--- src/rtl/spi_mem_arbiter.sv ---
// Two-port arbiter in front of a single 23LC-style SPI RAM.
// Each granted request runs one complete frame: command, 16-bit address
// and one data byte, in SPI mode 0, MSB first. Ports are granted
// round-robin, and every frame ends with a one-cycle ack to its owner.
module spi_mem_arbiter #(
  parameter int         CLK_DIV   = 1,
  parameter logic [7:0] CMD_READ  = 8'h03,
  parameter logic [7:0] CMD_WRITE = 8'h02
) (
  input  logic        clk,
  input  logic        rst_n,
  // port 0: instruction fetch
  input  logic        m0_req,
  input  logic        m0_we,
  input  logic [15:0] m0_addr,
  input  logic [7:0]  m0_wdata,
  output logic        m0_ack,
  output logic [7:0]  m0_rdata,
  // port 1: data load/store
  input  logic        m1_req,
  input  logic        m1_we,
  input  logic [15:0] m1_addr,
  input  logic [7:0]  m1_wdata,
  output logic        m1_ack,
  output logic [7:0]  m1_rdata,
  // status
  output logic        busy,
  output logic        gnt,
  // SPI pins
  output logic        spi_cs_n,
  output logic        spi_sck,
  output logic        spi_mosi,
  input  logic        spi_miso
);

  // The divider counts 0 .. CLK_DIV-1 inside every SCK half-period,
  // inside HOLD and inside GAP.
  localparam int            DW       = (CLK_DIV > 1) ? $clog2(CLK_DIV) : 1;
  localparam logic [DW-1:0] DIV_LAST = DW'(CLK_DIV - 1);

  typedef enum logic [1:0] {
    ST_IDLE  = 2'd0,
    ST_SHIFT = 2'd1,
    ST_HOLD  = 2'd2,
    ST_GAP   = 2'd3
  } state_e;

  state_e        state_q, state_d;

  // Frame sequencing
  logic [DW-1:0] div_q;      // cycle within the current half-period
  logic          phase_q;    // 0 = SCK low half, 1 = SCK high half
  logic [4:0]    bit_q;      // frame bit index, 0 = first bit sent
  logic [31:0]   shreg_q;    // {cmd, addr_hi, addr_lo, wdata}, MSB on the wire
  logic [7:0]    rx_q;       // MISO capture during the data byte

  // Transaction ownership
  logic          we_q;
  logic          gnt_q;      // owner of the current or last frame
  logic          last_q;     // round-robin memory; resets to 1 so port 0 wins the first tie

  // Port outputs
  logic          ack0_q, ack1_q;
  logic [7:0]    rdata0_q, rdata1_q;

  // Combinational helpers
  logic          div_done;
  logic          bit_done;
  logic          frame_done;
  logic          hold_done;
  logic          gap_done;
  logic          sample_en;
  logic          any_req;
  logic          sel;
  logic          sel_we;
  logic [15:0]   sel_addr;
  logic [7:0]    sel_wdata;
  logic [31:0]   frame_d;
  logic          ack0_d, ack1_d;

  assign div_done   = (div_q == DIV_LAST);
  assign bit_done   = phase_q && div_done;               // end of a high half
  assign frame_done = bit_done && (bit_q == 5'd31);
  assign hold_done  = (state_q == ST_HOLD) && div_done;
  assign gap_done   = (state_q == ST_GAP) && div_done;

  // MISO is taken in the cycle SCK rises, and only for the data byte (bits 24..31).
  assign sample_en  = (state_q == ST_SHIFT) && phase_q && (div_q == '0) &&
                      (bit_q[4:3] == 2'b11);

  // Round-robin choice between the two requesters and the frame it would load
  always_comb begin
    any_req = m0_req | m1_req;
    if (m0_req && m1_req) begin
      sel = ~last_q;
    end else begin
      sel = m1_req;
    end
    sel_we    = sel ? m1_we    : m0_we;
    sel_addr  = sel ? m1_addr  : m0_addr;
    sel_wdata = sel ? m1_wdata : m0_wdata;
    frame_d   = {(sel_we ? CMD_WRITE : CMD_READ), sel_addr,
                 (sel_we ? sel_wdata : 8'h00)};
  end

  // State register
  always_ff @(posedge clk or negedge rst_n) begin
    if (!rst_n) begin
      state_q <= ST_IDLE;
    end else begin
      state_q <= state_d;
    end
  end

  // Next-state logic: IDLE -> SHIFT -> HOLD -> GAP -> IDLE
  always_comb begin
    state_d = state_q;
    case (state_q)
      ST_IDLE:  if (any_req)    state_d = ST_SHIFT;
      ST_SHIFT: if (frame_done) state_d = ST_HOLD;
      ST_HOLD:  if (div_done)   state_d = ST_GAP;
      ST_GAP:   if (div_done)   state_d = ST_IDLE;
      default:                  state_d = ST_IDLE;
    endcase
  end

  // Output decode: pins come straight from registered state, so CS rises the
  // instant reset is asserted. The ack/rdata next values are formed here.
  always_comb begin
    spi_cs_n = 1'b1;
    spi_sck  = 1'b0;
    spi_mosi = 1'b0;
    busy     = 1'b0;
    ack0_d   = 1'b0;
    ack1_d   = 1'b0;
    case (state_q)
      ST_SHIFT: begin
        spi_cs_n = 1'b0;
        spi_sck  = phase_q;
        spi_mosi = shreg_q[31];
        busy     = 1'b1;
      end
      ST_HOLD: begin
        spi_cs_n = 1'b0;
        busy     = 1'b1;
        ack0_d   = hold_done && !gnt_q;
        ack1_d   = hold_done &&  gnt_q;
      end
      ST_GAP: begin
        busy     = 1'b1;
      end
      default: ;
    endcase
  end

  // Grant capture, bit/phase sequencing, shifting and MISO capture
  always_ff @(posedge clk or negedge rst_n) begin
    if (!rst_n) begin
      div_q   <= '0;
      phase_q <= 1'b0;
      bit_q   <= 5'd0;
      shreg_q <= 32'h0;
      rx_q    <= 8'h00;
      we_q    <= 1'b0;
      gnt_q   <= 1'b0;
      last_q  <= 1'b1;
    end else begin
      case (state_q)
        ST_IDLE: begin
          div_q   <= '0;
          phase_q <= 1'b0;
          bit_q   <= 5'd0;
          if (any_req) begin
            shreg_q <= frame_d;
            we_q    <= sel_we;
            gnt_q   <= sel;
            last_q  <= sel;
          end
        end
        ST_SHIFT: begin
          if (div_done) begin
            div_q   <= '0;
            phase_q <= ~phase_q;
            // Shifting at the end of the high half makes MOSI change on
            // the first cycle of the next low half.
            if (bit_done) begin
              bit_q   <= bit_q + 5'd1;
              shreg_q <= {shreg_q[30:0], 1'b0};
            end
          end else begin
            div_q <= div_q + DW'(1);
          end
          if (sample_en) begin
            rx_q <= {rx_q[6:0], spi_miso};
          end
        end
        ST_HOLD, ST_GAP: begin
          div_q <= div_done ? '0 : div_q + DW'(1);
        end
        default: begin
          div_q <= '0;
        end
      endcase
    end
  end

  // Completion: one-cycle ack on GAP entry; read data lands with it and holds
  always_ff @(posedge clk or negedge rst_n) begin
    if (!rst_n) begin
      ack0_q   <= 1'b0;
      ack1_q   <= 1'b0;
      rdata0_q <= 8'h00;
      rdata1_q <= 8'h00;
    end else begin
      ack0_q <= ack0_d;
      ack1_q <= ack1_d;
      if (ack0_d && !we_q) rdata0_q <= rx_q;
      if (ack1_d && !we_q) rdata1_q <= rx_q;
    end
  end

  assign m0_ack   = ack0_q;
  assign m1_ack   = ack1_q;
  assign m0_rdata = rdata0_q;
  assign m1_rdata = rdata1_q;
  assign gnt      = gnt_q;

endmodule

--- config.mk ---
export PLATFORM = ihp-sg13g2
export DESIGN_NAME = spi_mem_arbiter
export DESIGN_NICKNAME = d
export VERILOG_FILES = /design/src/rtl/spi_mem_arbiter.sv
export SDC_FILE = /design/constraint.sdc
export NUM_CORES = 1
export LEC_CHECK = 0
export ABC_AREA = 1
export BUFFER_PORTS_ARGS = -buffer_cell sg13g2_buf_2
export CAP_MARGIN = 30
export CORE_UTILIZATION = 55
export CTS_CLUSTER_SIZE = 8
export DETAILED_ROUTE_END_ITERATION = 10
export PLACE_DENSITY_LB_ADDON = 0.08
export SLEW_MARGIN = 20
export SYNTH_ARGS = -nofsm -noshare
export SYNTH_HDL_FRONTEND = slang
export SYNTH_SLANG_ARGS = --single-unit
--- constraint.sdc ---
create_clock -name clk -period 2.4 [get_ports clk]
set_clock_uncertainty 0.05 [all_clocks]
set_input_delay 0.12 -clock clk [delete_from_list [all_inputs] [get_ports clk]]
set_output_delay 0.12 -clock clk [all_outputs]
set_load 0.01 [all_outputs]
* Yosys cells after proc, flatten, opt, wreduce, memory -nomap -nowiden
Index checks and enable logic that the tools add are counted.
** Word-level totals
- Bits in registers :: 70
- RAM bits :: 0
- Bits of input ports :: 55
- Latch bits :: 0
- ROM bits :: 0
- Memories :: 0
- Output and inout port bits :: 23
- Logic and storage cells :: 81
** Operators by class
- $add $sub $neg :: 2
- Multiplexer cells :: 28
- $lt $le $gt $ge :: 0
- Divide/modulo/power cells :: 0
- Reductions and logical operators :: 23
- Bitwise operators :: 4
- Shift-type cells :: 0
- Multipliers :: 0
- Equal/unequal tests :: 11
** Operators with widths (number)
- $mux 32 :: 3
- $pmux 32 s2 :: 1
- $mux 16 :: 1
- $mux 8 :: 2
- $ne 2x2->1 const B :: 6
- $logic_and 1x1->1 :: 11
- $mux 1 :: 11
- $mux 5 :: 2
- $pmux 5 s2 :: 1
- $mux 2 :: 4
- $pmux 2 s4 :: 1
- $reduce_and 4->1 :: 2
- $eq 2x2->1 const B :: 3
- $reduce_and 2->1 :: 3
- $add 5x1->5 const B :: 1
- $eq 5x5->1 const B :: 1
- $pmux 1 s2 :: 2
- $not 1->1 :: 3
- $reduce_and 3->1 :: 1
- $reduce_or 3->1 :: 1
- $eq 2x1->1 const B :: 1
- $logic_not 1->1 :: 2
- $logic_not 2->1 :: 1
- $reduce_bool 2->1 :: 1
- 3 further kinds :: 3

* Logic depth before layout (Yosys ltp)
Gate-level depths: netlist of the first run.
- Depth in word-level cells :: 6
- Depth in mapped cells :: 9
- Depth with buffers taken out :: 8

* Least setup slack after synthesis of the first run
No wires, ideal clock.
- Kind :: reg2reg
- Start point :: register state_q[0]
- End point :: register rx_q[6]
- Setup time :: 0.128 ns
- Buffers on the path :: 1
- Stages on the path, launching flop included :: 8
- Arrival time :: 0.920 ns
- Required time :: 2.222 ns
- Clock period less this slack :: 1.098 ns
- Path slack :: 1.302 ns
- Path through :: dfrbpq_1 -> inv_2 -> nor2_2 -> nand2_2 -> nor3_2 -> buf_2 -> nand2_1 -> o21ai_1
** Between the ends
- Word-level cells in the longest chain between the ends :: 5
** RTL lines
- from (decl) :: RTL line 48 : state_e state_q, state_d;
- from (signal assigned) :: RTL line 111 : state_q <= state_d;
- $eq 2x1->1 * :: RTL line 88, 168
- $logic_and 1x1->1 (3 in series) :: RTL line 88 : assign sample_en = (state_q == ST_SHIFT) && phase_q && (div_q == '0) &&
- $reduce_and 2->1 (no source line) *
- to (signal assigned) :: RTL line 194 : rx_q <= {rx_q[6:0], spi_miso};
- to (decl) :: RTL line 55 : logic [7:0] rx_q;
Mark *: on every way between the ends. The rest lies on a longest branch, timed or not.
A chain may end at the register's enable or synchronous reset.

* Worst setup path after layout of the first run
- Start point :: register state_q[0]
- End point :: register shreg_q[20]
** Between the ends
- Word-level cells in the longest chain between the ends :: 3
- Elaborated cells on any way between the ends :: 8
- Those cells by class :: eq/ne: 4; mux: 1; reduce/logical: 3
** RTL lines
- $eq 2x1->1 / $logic_not 2->1 (equally long branches) :: RTL line 168 : case (state_q)
- $ne 2x2->1 (no source line) / $reduce_bool 2->1 (equally long branches)
- $reduce_and 4->1 (no source line)
- to (signal assigned) :: RTL line 174 : shreg_q <= frame_d;
- to (signal assigned) :: RTL line 188 : shreg_q <= {shreg_q[30:0], 1'b0};
- to (decl) :: RTL line 54 : logic [31:0] shreg_q;
Parallel ways exist; a longest one is shown, timed or not.

==> results of run 1 <==
[per-layer routing]
layer	part of all wire (%)	wire length, um	up-vias	global-route usage, %
Metal1	-	-	1623	-
Metal2	54	6350	1356	21.4
Metal3	42	4970	69	13.1
Metal4	3.2	377	0	0.259
Metal5	0	0	-	0
[final timing paths]
| check | slack, ns | from | to |
|---|---|---|---|
| worst max register to register | 0.58 | state_q[0] | shreg_q[20] |
| worst min-delay path | 0.01 | m0_addr[5] | shreg_q[13] |
| worst min register to register | 0.24 | m1_rdata[7] | m1_rdata[7] |
| max in group asynchronous | 1.24 | rst_n | shreg_q[21] |
| min in group asynchronous | 0.33 | rst_n | state_q[1] |
| worst max-delay path | 0.58 | state_q[0] | shreg_q[20] |
[cell usage in the layout (no fill, tap or decap), types with 2 or more instances in the layout]
cell type and instances:
buf_2 77, dfrbpq_1 69, nand2_1 54, inv_1 43, buf_1 41, nor2_1 39, o21ai_1 39, a21oi_1 36
nand2b_1 25, nor2b_1 24, nand3_1 19, buf_8 16, dlygate4sd3_1 16, nand3b_1 15, a22oi_1 8, nor3_1 4
nand2_2 3, inv_2 2
[logic make-up (layout without fill, tap and decap cells)]
logic type / after synthesis / count (layout) / synth area share (%)
flip-flops: 69 / 69 / 55.3
AO/OA/AOI/OAI: 85 / 85 / 13.0
XOR/XNOR: 1 / 1 / 0.238
AND/OR/NAND/NOR: 185 / 185 / 25.8
buffers and inverters: 54 / 196 / 5.61
[per-stage QoR]
stage          hold WS, ns  util (%)  instances  setup WS [ns]  cell area (um2)
2_1_floorplan        0.167         -        394           1.30             6110
3_3_place_gp         0.221      64.8        492           1.02             6950
3_5_place_dp         0.230      64.8        492          0.926             6950
4_1_cts           0.000209      71.1        534          0.587             7630
5_1_grt            0.00441      71.5        536          0.442             7670
6_report            0.0104      71.5        536          0.580             7670
[power breakdown]
group | internal, mW | total, mW | switching (mW)
combinational | 0.0559 | 0.0989 | 0.0429
sequential | 1.54 | 1.54 | 0
clock | 0.515 | 0.832 | 0.317
[tightest hold or removal path, stage by stage]
cell	delay, ns
buf_2	0.05
nand2b_1	0.07
nand3b_1	0.05
a21oi_1	0.05
[area by class of cell]
| type | count | area (um2) | share of cell area (%) |
|---|---|---|---|
| clock inverters | 11 | 59.9 | 0.781 |
| inverters | 34 | 189 | 2.46 |
| repair buffers | 134 | 1260 | 16.4 |
| multi-input cells | 271 | 2390 | 31.1 |
| flip-flops and latches | 69 | 3380 | 44.1 |
| clock buffers | 17 | 392 | 5.11 |
[sequential cells by signal, indices dropped and copies added (netlist names)]
register and count:
bit_q 5, phase_q 1, shreg_q 32, m1_rdata 8, m0_rdata 8, we_q 1, m0_ack 1, state_q 2
m1_ack 1, rx_q 8, last_q 1, gnt 1
==> summary.md, run 1 <==
| Metric | Value |
|---|---|
| Reg2reg path depth | `9` |
| HP Class | `in2reg` |
| Avg Inst Size Synth | `between 15 and 20 um2` |
| Fill count | `~500` |
| Initial antenna violation count | `0` |
| Largest net degree at the start of global routing | `17` |
| Crit path capture type | `flop` |
| Vias | `between 3000 and 4000` |
| Placer congestion estimate | `about 0.54` |
| Critical Path AT | `a little under 2 ns` |
| Share of cells above drive strength 1 | `about a fifth` |
| Layout Area Growth over Synthesis | `25.4%` |
| Startpoint types | `flop` |
| Synth warnings | `1` |
| Post-CTS Setup Inserts | `0` |
| Max-fanout violation count | `1` |
| TritonCTS clock tree | `done` |
| Pwr Total | `around 2.5 mW` |
| I/O pins | `between 70 and 80` |
| Crit path buffers/inverters | `6` |
| H-tree Lvls | `4` |
| Resized Gates After CTS | `0` |
| Buffers added on ports | `77` |
| Status | `finished with violations` |
| Wire per inst | `21.8 um` |
| Fin crit period | `about 1.8 ns` |
| Top cell type's share of synthesized area | `roughly 55%` |
| Clock Root Buffer | `buf_4` |
| Row count | `27` |
| Buffer depth of the longest clock path | `2` |
| DR iter-0 viols | `about 200` |
| Yosys cell types | `21` |
| Vias in the first global route | `~3100` |
| Seq/Total Area, Yosys | `55.3%` |
| Vias/cell | `5.69` |
| Largest area contributor in the netlist | `dfrbpq_1` |
| First-pass GRT wire length | `about 19000 um` |
| Tapcells | `0` |
| 1st-pass router iterations | `5` |
| Hold_buf cts | `14` |
| Worst skew pair latency | `approximately 0.33 ns` |
| Final WL | `between 10000 and 15000 um` |
| Cells after Synth | `about 400` |
| CP dominant cell by count | `buf_1` |
| CTS Sinks | `slightly below 70` |
| Prevailing post-synth register cell | `dfrbpq_1` |
| Die W | `~140 um` |
| Leak | `between 200 and 250 nW` |
| Worst vdd ir | `about 2900 uV` |
| Worst-path clk slew | `0.03 ns` |
| Initial Util | `between 50% and 60%` |
| Cell Area, Synth | `a little over 6000 um2` |
| CP max stage delay | `approximately 0.40 ns` |
| Min-Delay Path Depth | `4` |
| Total track usage | `~8.4%` |
| Achievable Freq | `around 0.55 GHz` |
| HPWL Detailed | `8860 um` |
| Most frequent cell after synthesis | `dfrbpq_1` |
| Area of the core | `10700 um2` |
| Post-route ant nets | `0` |
| Setup CP Type | `reg2reg` |
| Worst path cell trace | `inv_2, nor2_2, buf_1, inv_1, buf_1, buf_1, nand3b_1, dlygate4sd3_1, a21oi_1` |
| Worst Path Required | `approximately 2.6 ns` |
| Crit path max-delay family | `buffers and inverters` |
| Nets | `between 500 and 600` |
| Cts bufs inserted | `17` |
| Failing checks | `fanout limit` |
| Worst Path Max Fanout | `8` |
| Slowest cell on the critical path | `dlygate4sd3_1` |
| Worst-margin pin slew | `0.330 ns` |
| PD cells | `approximately 320 nW/um2` |
| Congestion Overflow GR | `0` |
| Max_slew headroom | `slightly below 90%` |
| Post-route setup TNS | `0 ns` |
| Largest cells by area after synthesis | `dfrbpq_1, nand2_1, o21ai_1, a21oi_1, nor2_1` |
| DRC Markers | `0` |
| Die area | `19700 um2` |
| RSZ-0062 raised after global routing | `false` |
| Total of max-cap violations | `0` |
| Mapped Nets | `between 400 and 500` |
| Die height | `140 um` |
| Final number of setup-violating endpoints | `0` |
| Commonest cells post-synth | `dfrbpq_1, nand2_1, nor2_1, o21ai_1, a21oi_1` |
| Diodes inserted | `0` |
| Crit share post-route | `75.8%` |
| WP depth | `9` |
| Register bit total from synthesis | `between 60 and 70` |
| Fin. Hold Viols | `0` |
| Max-slew violations | `0` |
No activity file was read; power rests on OpenSTA's default activity.
==> inputs of run 2 (changes only) <==
clock period = 1.8 ns   (was 2.4 ns; I/O delays follow)
==> run 2 against run 1 <==
Compared with the run above: the run still ends with fanout limit unresolved; fmax grew 9.9%; count of clock-buffer cells in the layout is the same; sequential share of layout area shrank 1.7 points; largest power group unchanged; critical path type unchanged; global-route usage is essentially flat; sequential power grew 33%; routed wire length shrank 1.0%; first-iteration DRC count shrank 20%; via count is essentially flat.
==> summary.md, run 2 (synthesis gave the netlist of run 1 again) <==
| Metric | Value |
|---|---|
| TritonCTS clock tree | `done (unchanged)` |
| Leak | `228 nW (was 242 nW)` |
| PD cells | `413 nW/um2 (was 322 nW/um2)` |
| Vias/cell | `5.48 (was 5.69)` |
| Largest net degree at the start of global routing | `17 (unchanged)` |
| Max-slew violations | `0 (unchanged)` |
| Achievable Freq | `0.604 GHz (was 0.549 GHz)` |
| Max-fanout violation count | `1 (unchanged)` |
| First-pass GRT wire length | `19000 um (about the same)` |
| Slowest cell on the critical path | `dlygate4sd3_1 (unchanged)` |
| Post-route ant nets | `0 (unchanged)` |
| PnR worst setup slack | `0.144 ns (was 0.580 ns)` |
| CTS Sinks | `69 (unchanged)` |
| Initial antenna violation count | `0 (unchanged)` |
| Setup CP Type | `reg2reg (unchanged)` |
| Fin crit period | `1.66 ns (was 1.82 ns)` |
| 1st-pass router iterations | `4 (was 5)` |
| Fin. Hold Viols | `0 (unchanged)` |
| HPWL Detailed | `8580 um (was 8860 um)` |
| Buffers added on ports | `77 (unchanged)` |
| Final WL | `11600 um (was 11700 um)` |
| Cts bufs inserted | `17 (unchanged)` |
| Worst-margin pin slew | `0.234 ns (was 0.330 ns)` |
| Total of max-cap violations | `0 (unchanged)` |
| Post-CTS Setup Inserts | `0 (unchanged)` |
| DRC Markers | `0 (unchanged)` |
| Clock Root Buffer | `buf_4 (unchanged)` |
| Status | `finished with violations (unchanged)` |
| Largest reg by FF count | `shreg_q (unchanged)` |
| Initial Util | `57.0% (unchanged)` |
| Nets | `603 (was 582)` |
| WP depth | `8 (was 9)` |
| Pwr Total | `3.29 mW (was 2.47 mW)` |
| CP max stage delay | `0.41 ns (was 0.40 ns)` |
| Most frequent cells in the layout | `buf_2, dfrbpq_1, nand2_1, buf_1, inv_1 (was buf_2, dfrbpq_1, nand2_1, inv_1, buf_1)` |
| Critical Path AT | `1.81 ns (was 1.98 ns)` |
| Min-Delay Path Depth | `4 (unchanged)` |
| Worst vdd ir | `4420 uV (was 2850 uV)` |
| Congestion Overflow GR | `0 (unchanged)` |
| Post-route setup TNS | `0 ns (unchanged)` |
| Row count | `27 (unchanged)` |
| Resized Gates After CTS | `0 (unchanged)` |
| Crit path buffers/inverters | `5 (was 6)` |
| Max_slew headroom | `90.6% (was 86.8%)` |
| Tapcells | `0 (unchanged)` |
| Reg2reg path depth | `8 (was 9)` |
| Worst Path Required | `1.95 ns (was 2.56 ns)` |
| Worst Hold Slack | `0.0119 ns (was 0.0104 ns)` |
| Final Util | `74.3% (was 71.5%)` |
| Total track usage | `8.45% (was 8.42%)` |
| Placer congestion estimate | `0.546 (was 0.535)` |
| Share of cells above drive strength 1 | `18.1% (was 18.8%)` |
| Die W | `140 um (unchanged)` |
| Largest register FFs | `32 (unchanged)` |
| Diodes inserted | `0 (unchanged)` |
| Wire per inst | `20.8 um (was 21.8 um)` |
| Worst Path Max Fanout | `8 (unchanged)` |
| Worst-path clk slew | `0.03 ns (about the same)` |
| DR iter-0 viols | `162 (was 202)` |
| Crit path capture type | `flop (unchanged)` |
| Most common cell after layout, fill and taps aside | `buf_2 (unchanged)` |
| RSZ-0062 raised after global routing | `false (unchanged)` |
| Vias in the first global route | `3191 (was 3144)` |
| CP dominant cell by count | `buf_1 (unchanged)` |
| Hold_buf cts | `33 (was 14)` |
| Die height | `140 um (unchanged)` |
| Final number of setup-violating endpoints | `0 (unchanged)` |
| Failing checks | `fanout limit (unchanged)` |
| I/O pins | `78 (unchanged)` |
| Crit path max-delay family | `buffers and inverters (unchanged)` |
| HP Class | `in2reg (unchanged)` |
| Layout Area Growth over Synthesis | `30.5% (was 25.4%)` |
| Vias | `3051 (was 3048)` |
| Worst skew pair latency | `0.33 ns (about the same)` |
| Worst path cell trace | `inv_2, nor2_2, inv_1, buf_1, buf_1, nand3b_1, dlygate4sd3_1, a21oi_1 (was inv_2, nor2_2, buf_1, inv_1, buf_1, buf_1, nand3b_1, dlygate4sd3_1, a21oi_1)` |
| Setup slack after placement | `0.480 ns (was 0.926 ns)` |
| Buffer depth of the longest clock path | `2 (unchanged)` |
| Area of the core | `10700 um2 (unchanged)` |
| Crit share post-route | `92.0% (was 75.8%)` |
| H-tree Lvls | `4 (unchanged)` |
| Startpoint types | `flop (unchanged)` |
| Die area | `19700 um2 (unchanged)` |
[run 2: changes by cell type in the layout (fill, tap and decap cells not counted), sizes merged]
cell / previous run / this run
dlygate4sd3: 16 / 33
buf: 135 / 139
[run 2: power breakdown]
group / internal [mW] / switching, mW
Sequential: 2.05 / 0
Combinational: 0.0815 / 0.0571
Clock: 0.687 / 0.418
Total: 2.82 / 0.475
[run 2: worst paths after layout]
kind / start / to / slack [ns]
worst max-delay path: state_q[0] / shreg_q[15] / 0.14
worst min-delay path: m1_addr[1] / shreg_q[9] / 0.01
worst max register to register: state_q[0] / shreg_q[15] / 0.14
worst min register to register: m1_rdata[7] / m1_rdata[7] / 0.24
max in group asynchronous: rst_n / m0_rdata[0] / 0.87
min in group asynchronous: rst_n / bit_q[3] / 0.31
[run 2: tightest hold or removal path: stages]
cell      delay (ns)
buf_2           0.06
nor2_1          0.07
nand3b_1        0.08
a21oi_1         0.05
[run 2: layer usage]
metal   GRT usage (%)  routed length, um  part of all wire (%)
Metal2           22.5               6650                    57
Metal3           12.5               4790                    41
Metal4              0                150                   1.3
Metal5              0                  0                     0
[run 2: final cells by class]
cell class,count,area (um2)
Clock inverter,11,59.9
Clock buffer,17,392
Fill cell,476,2760
Multi-Input combinational cell,271,2390
Inverter,34,189
Sequential cell,69,3380
Timing Repair Buffer,155,1560
[run 2: metrics by stage]
stage / cells / instance area [um2]
after floorplan: 394 / 6110
after detailed placement: 496 / 6980
after global routing: 557 / 7970
after global placement: 496 / 6980
final: 557 / 7970
after CTS: 557 / 7970
==> inputs of run 3 (changes only) <==
CTS_BUF_LIST = sg13g2_buf_16   (was default)
==> run 3 against run 2 <==
Compared with the run above: final area decreased by 1.8%; largest power group unchanged; the run still ends with fanout limit unresolved; clock power up 74%; highest routed layer unchanged; largest cell class unchanged; count of clock-buffer cells in the layout unchanged.
==> summary.md, run 3 (synthesis gave the netlist of run 1 again) <==
| Metric | Value |
|---|---|
| Status | `finished with violations (unchanged)` |
| Failing checks | `fanout limit (unchanged)` |
| Fin crit period | `1.41 ns (was 1.66 ns)` |
| Buffers added on ports | `77 (unchanged)` |
| Crit share post-route | `78.2% (was 92.0%)` |
| Metal4 GRT Util | `0% (unchanged)` |
| Clock share of power | `46.9% (was 33.5%)` |
| RSZ-0062 raised after global routing | `false (unchanged)` |
| Max_slew headroom | `90.6% (about the same)` |
| Sequential power share | `50.4% (was 62.3%)` |
| Final WL | `11200 um (was 11600 um)` |
| Wire per inst | `21.2 um (was 20.8 um)` |
| Most common cell after layout, fill and taps aside | `buf_2 (unchanged)` |
| Leak | `237 nW (was 228 nW)` |
| Metal2 Use GR | `21.3% (was 22.5%)` |
| Share of cells above drive strength 1 | `19.2% (was 18.1%)` |
| Max-fanout violation count | `1 (unchanged)` |
| Fill count | `490 (was 476)` |
| Buffer depth of the longest clock path | `2 (unchanged)` |
| CTS Sinks | `69 (unchanged)` |
| Worst vdd ir | `4360 uV (was 4420 uV)` |
| Area of the core | `10700 um2 (unchanged)` |
| Die height | `140 um (unchanged)` |
| Post-route ant nets | `0 (unchanged)` |
| Final number of setup-violating endpoints | `0 (unchanged)` |
| Post-CTS Setup Inserts | `0 (unchanged)` |
| DRC Markers | `0 (unchanged)` |
| Largest net degree at the start of global routing | `17 (unchanged)` |
| Final std cells w/o fill | `525 (was 557)` |
| Worst Hold Slack | `0.0623 ns (was 0.0119 ns)` |
| Combinational power share | `2.7% (was 4.2%)` |
| Resized Gates After CTS | `0 (unchanged)` |
| H-tree Lvls | `4 (unchanged)` |
| PD cells | `521 nW/um2 (was 413 nW/um2)` |
| Vias in the first global route | `3066 (was 3191)` |
| Post-route setup TNS | `0 ns (unchanged)` |
| Critical Path AT | `1.27 ns (was 1.81 ns)` |
| Largest register FFs | `32 (unchanged)` |
| Startpoint types | `flop (unchanged)` |
| Diodes inserted | `0 (unchanged)` |
| Largest reg by FF count | `shreg_q (unchanged)` |
| RR Startpoint | `state_q[0] (unchanged)` |
| Initial Util | `57.0% (unchanged)` |
| Placed Cells | `496 (unchanged)` |
| Most Crowded Layer GR | `Metal2 (unchanged)` |
| Placer congestion estimate | `0.546 (unchanged)` |
| DR iter-0 viols | `137 (was 162)` |
| HPWL Detailed | `8580 um (unchanged)` |
| Congestion Overflow GR | `0 (unchanged)` |
| Die area | `19700 um2 (unchanged)` |
| Layout Area Growth over Synthesis | `28.1% (was 30.5%)` |
| 1st-pass router iterations | `4 (unchanged)` |
| Initial antenna violation count | `0 (unchanged)` |
| Reg2reg end | `rx_q[2] (was shreg_q[15])` |
| Row count | `27 (unchanged)` |
| Worst-path clk slew | `0.02 ns (was 0.03 ns)` |
| Setup CP Type | `reg2out (was reg2reg)` |
| Crit path capture type | `output pin (was flop)` |
| Most frequent cells in the layout | `buf_2, dfrbpq_1, nand2_1, buf_1, inv_1 (unchanged)` |
| Cts bufs inserted | `17 (unchanged)` |
| Worst-margin pin slew | `0.236 ns (was 0.234 ns)` |
| I/O pins | `78 (unchanged)` |
| HP Class | `in2async (was in2reg)` |
| Tapcells | `0 (unchanged)` |
| Nets | `571 (was 603)` |
| Vias/cell | `5.52 (was 5.48)` |
| Worst skew pair latency | `0.21 ns (was 0.33 ns)` |
| Reg-to-reg slack, setup | `0.44 ns (was 0.14 ns)` |
| P_sw | `0.587 mW (was 0.475 mW)` |
| Hold_buf cts | `1 (was 33)` |
| Die W | `140 um (unchanged)` |
| First-pass GRT wire length | `18200 um (was 19000 um)` |
| Total track usage | `8.08% (was 8.45%)` |
| Achievable Freq | `0.710 GHz (was 0.604 GHz)` |
| Worst Path Max Fanout | `8 (unchanged)` |
| Sw Share | `14.4% (about the same)` |
| Fin. Hold Viols | `0 (unchanged)` |
| TritonCTS clock tree | `done (unchanged)` |
| Reg2reg path depth | `8 (unchanged)` |
| Clock Root Buffer | `buf_16 (was buf_4)` |
| Routing usage on Metal3 | `12.2% (was 12.5%)` |
| Internal | `3.49 mW (was 2.82 mW)` |
| Worst Path Required | `1.66 ns (was 1.95 ns)` |
| Vias | `2896 (was 3051)` |
| Max-slew violations | `0 (unchanged)` |
| Pwr Total | `4.08 mW (was 3.29 mW)` |
| Total of max-cap violations | `0 (unchanged)` |
[run 3: worst max-delay path, stage by stage, from the launching register on]
cell and delay [ns]:
dfrbpq_1 0.24, inv_2 0.06, nor2_2 0.11, inv_1 0.16, buf_1 0.15, buf_1 0.15
nor2_1 0.08, buf_2 0.10
[run 3: per-layer routing]
layer / up-vias / wire [um]
Metal5: - / 0
Metal4: 0 / 104
Metal3: 25 / 4660
Metal2: 1273 / 6390
Metal1: 1598 / -
[run 3: power groups by stage]
| stage | Clock (mW) | Combinational [mW] | Sequential [mW] |
|---|---|---|---|
| 3_3_place_gp | 0 | 0.109 | 2.07 |
| 2_1_floorplan | 0 | 0.0413 | 2.07 |
| 5_1_grt | 1.99 | 0.124 | 2.06 |
| 4_1_cts | 1.93 | 0.113 | 2.06 |
| 6_report | 1.91 | 0.112 | 2.06 |
| 3_5_place_dp | 0 | 0.111 | 2.07 |
[run 3: worst max-delay path by stage]
stage               startpoint       end  cells after the start
finish              state_q[0]  spi_mosi                      7
global route        state_q[0]  spi_mosi                      7
CTS                 state_q[0]  spi_mosi                      7
detailed placement  state_q[0]   rx_q[3]                      8
global placement    state_q[0]   rx_q[1]                      8
floorplan           state_q[0]   rx_q[6]                      7
[run 3: through the flow]
step           instance area, um2  utilization (%)  setup WS [ns]
2_1_floorplan                6110                -          0.702
3_3_place_gp                 6980             65.1          0.558
3_5_place_dp                 6980             65.1          0.480
4_1_cts                      7830             73.0          0.361
5_1_grt                      7830             73.0          0.274
6_report                     7830             73.0          0.392
[run 3: area by class of cell]
cell class | count | area, um2 | share of cell area, %
multi-input combinational | 271 | 2390 | 30.5
clock inverter | 11 | 59.9 | 0.765
clock buffer | 17 | 771 | 9.85
sequential | 69 | 3380 | 43.2
timing repair buffer | 123 | 1040 | 13.3
inverter | 34 | 189 | 2.41
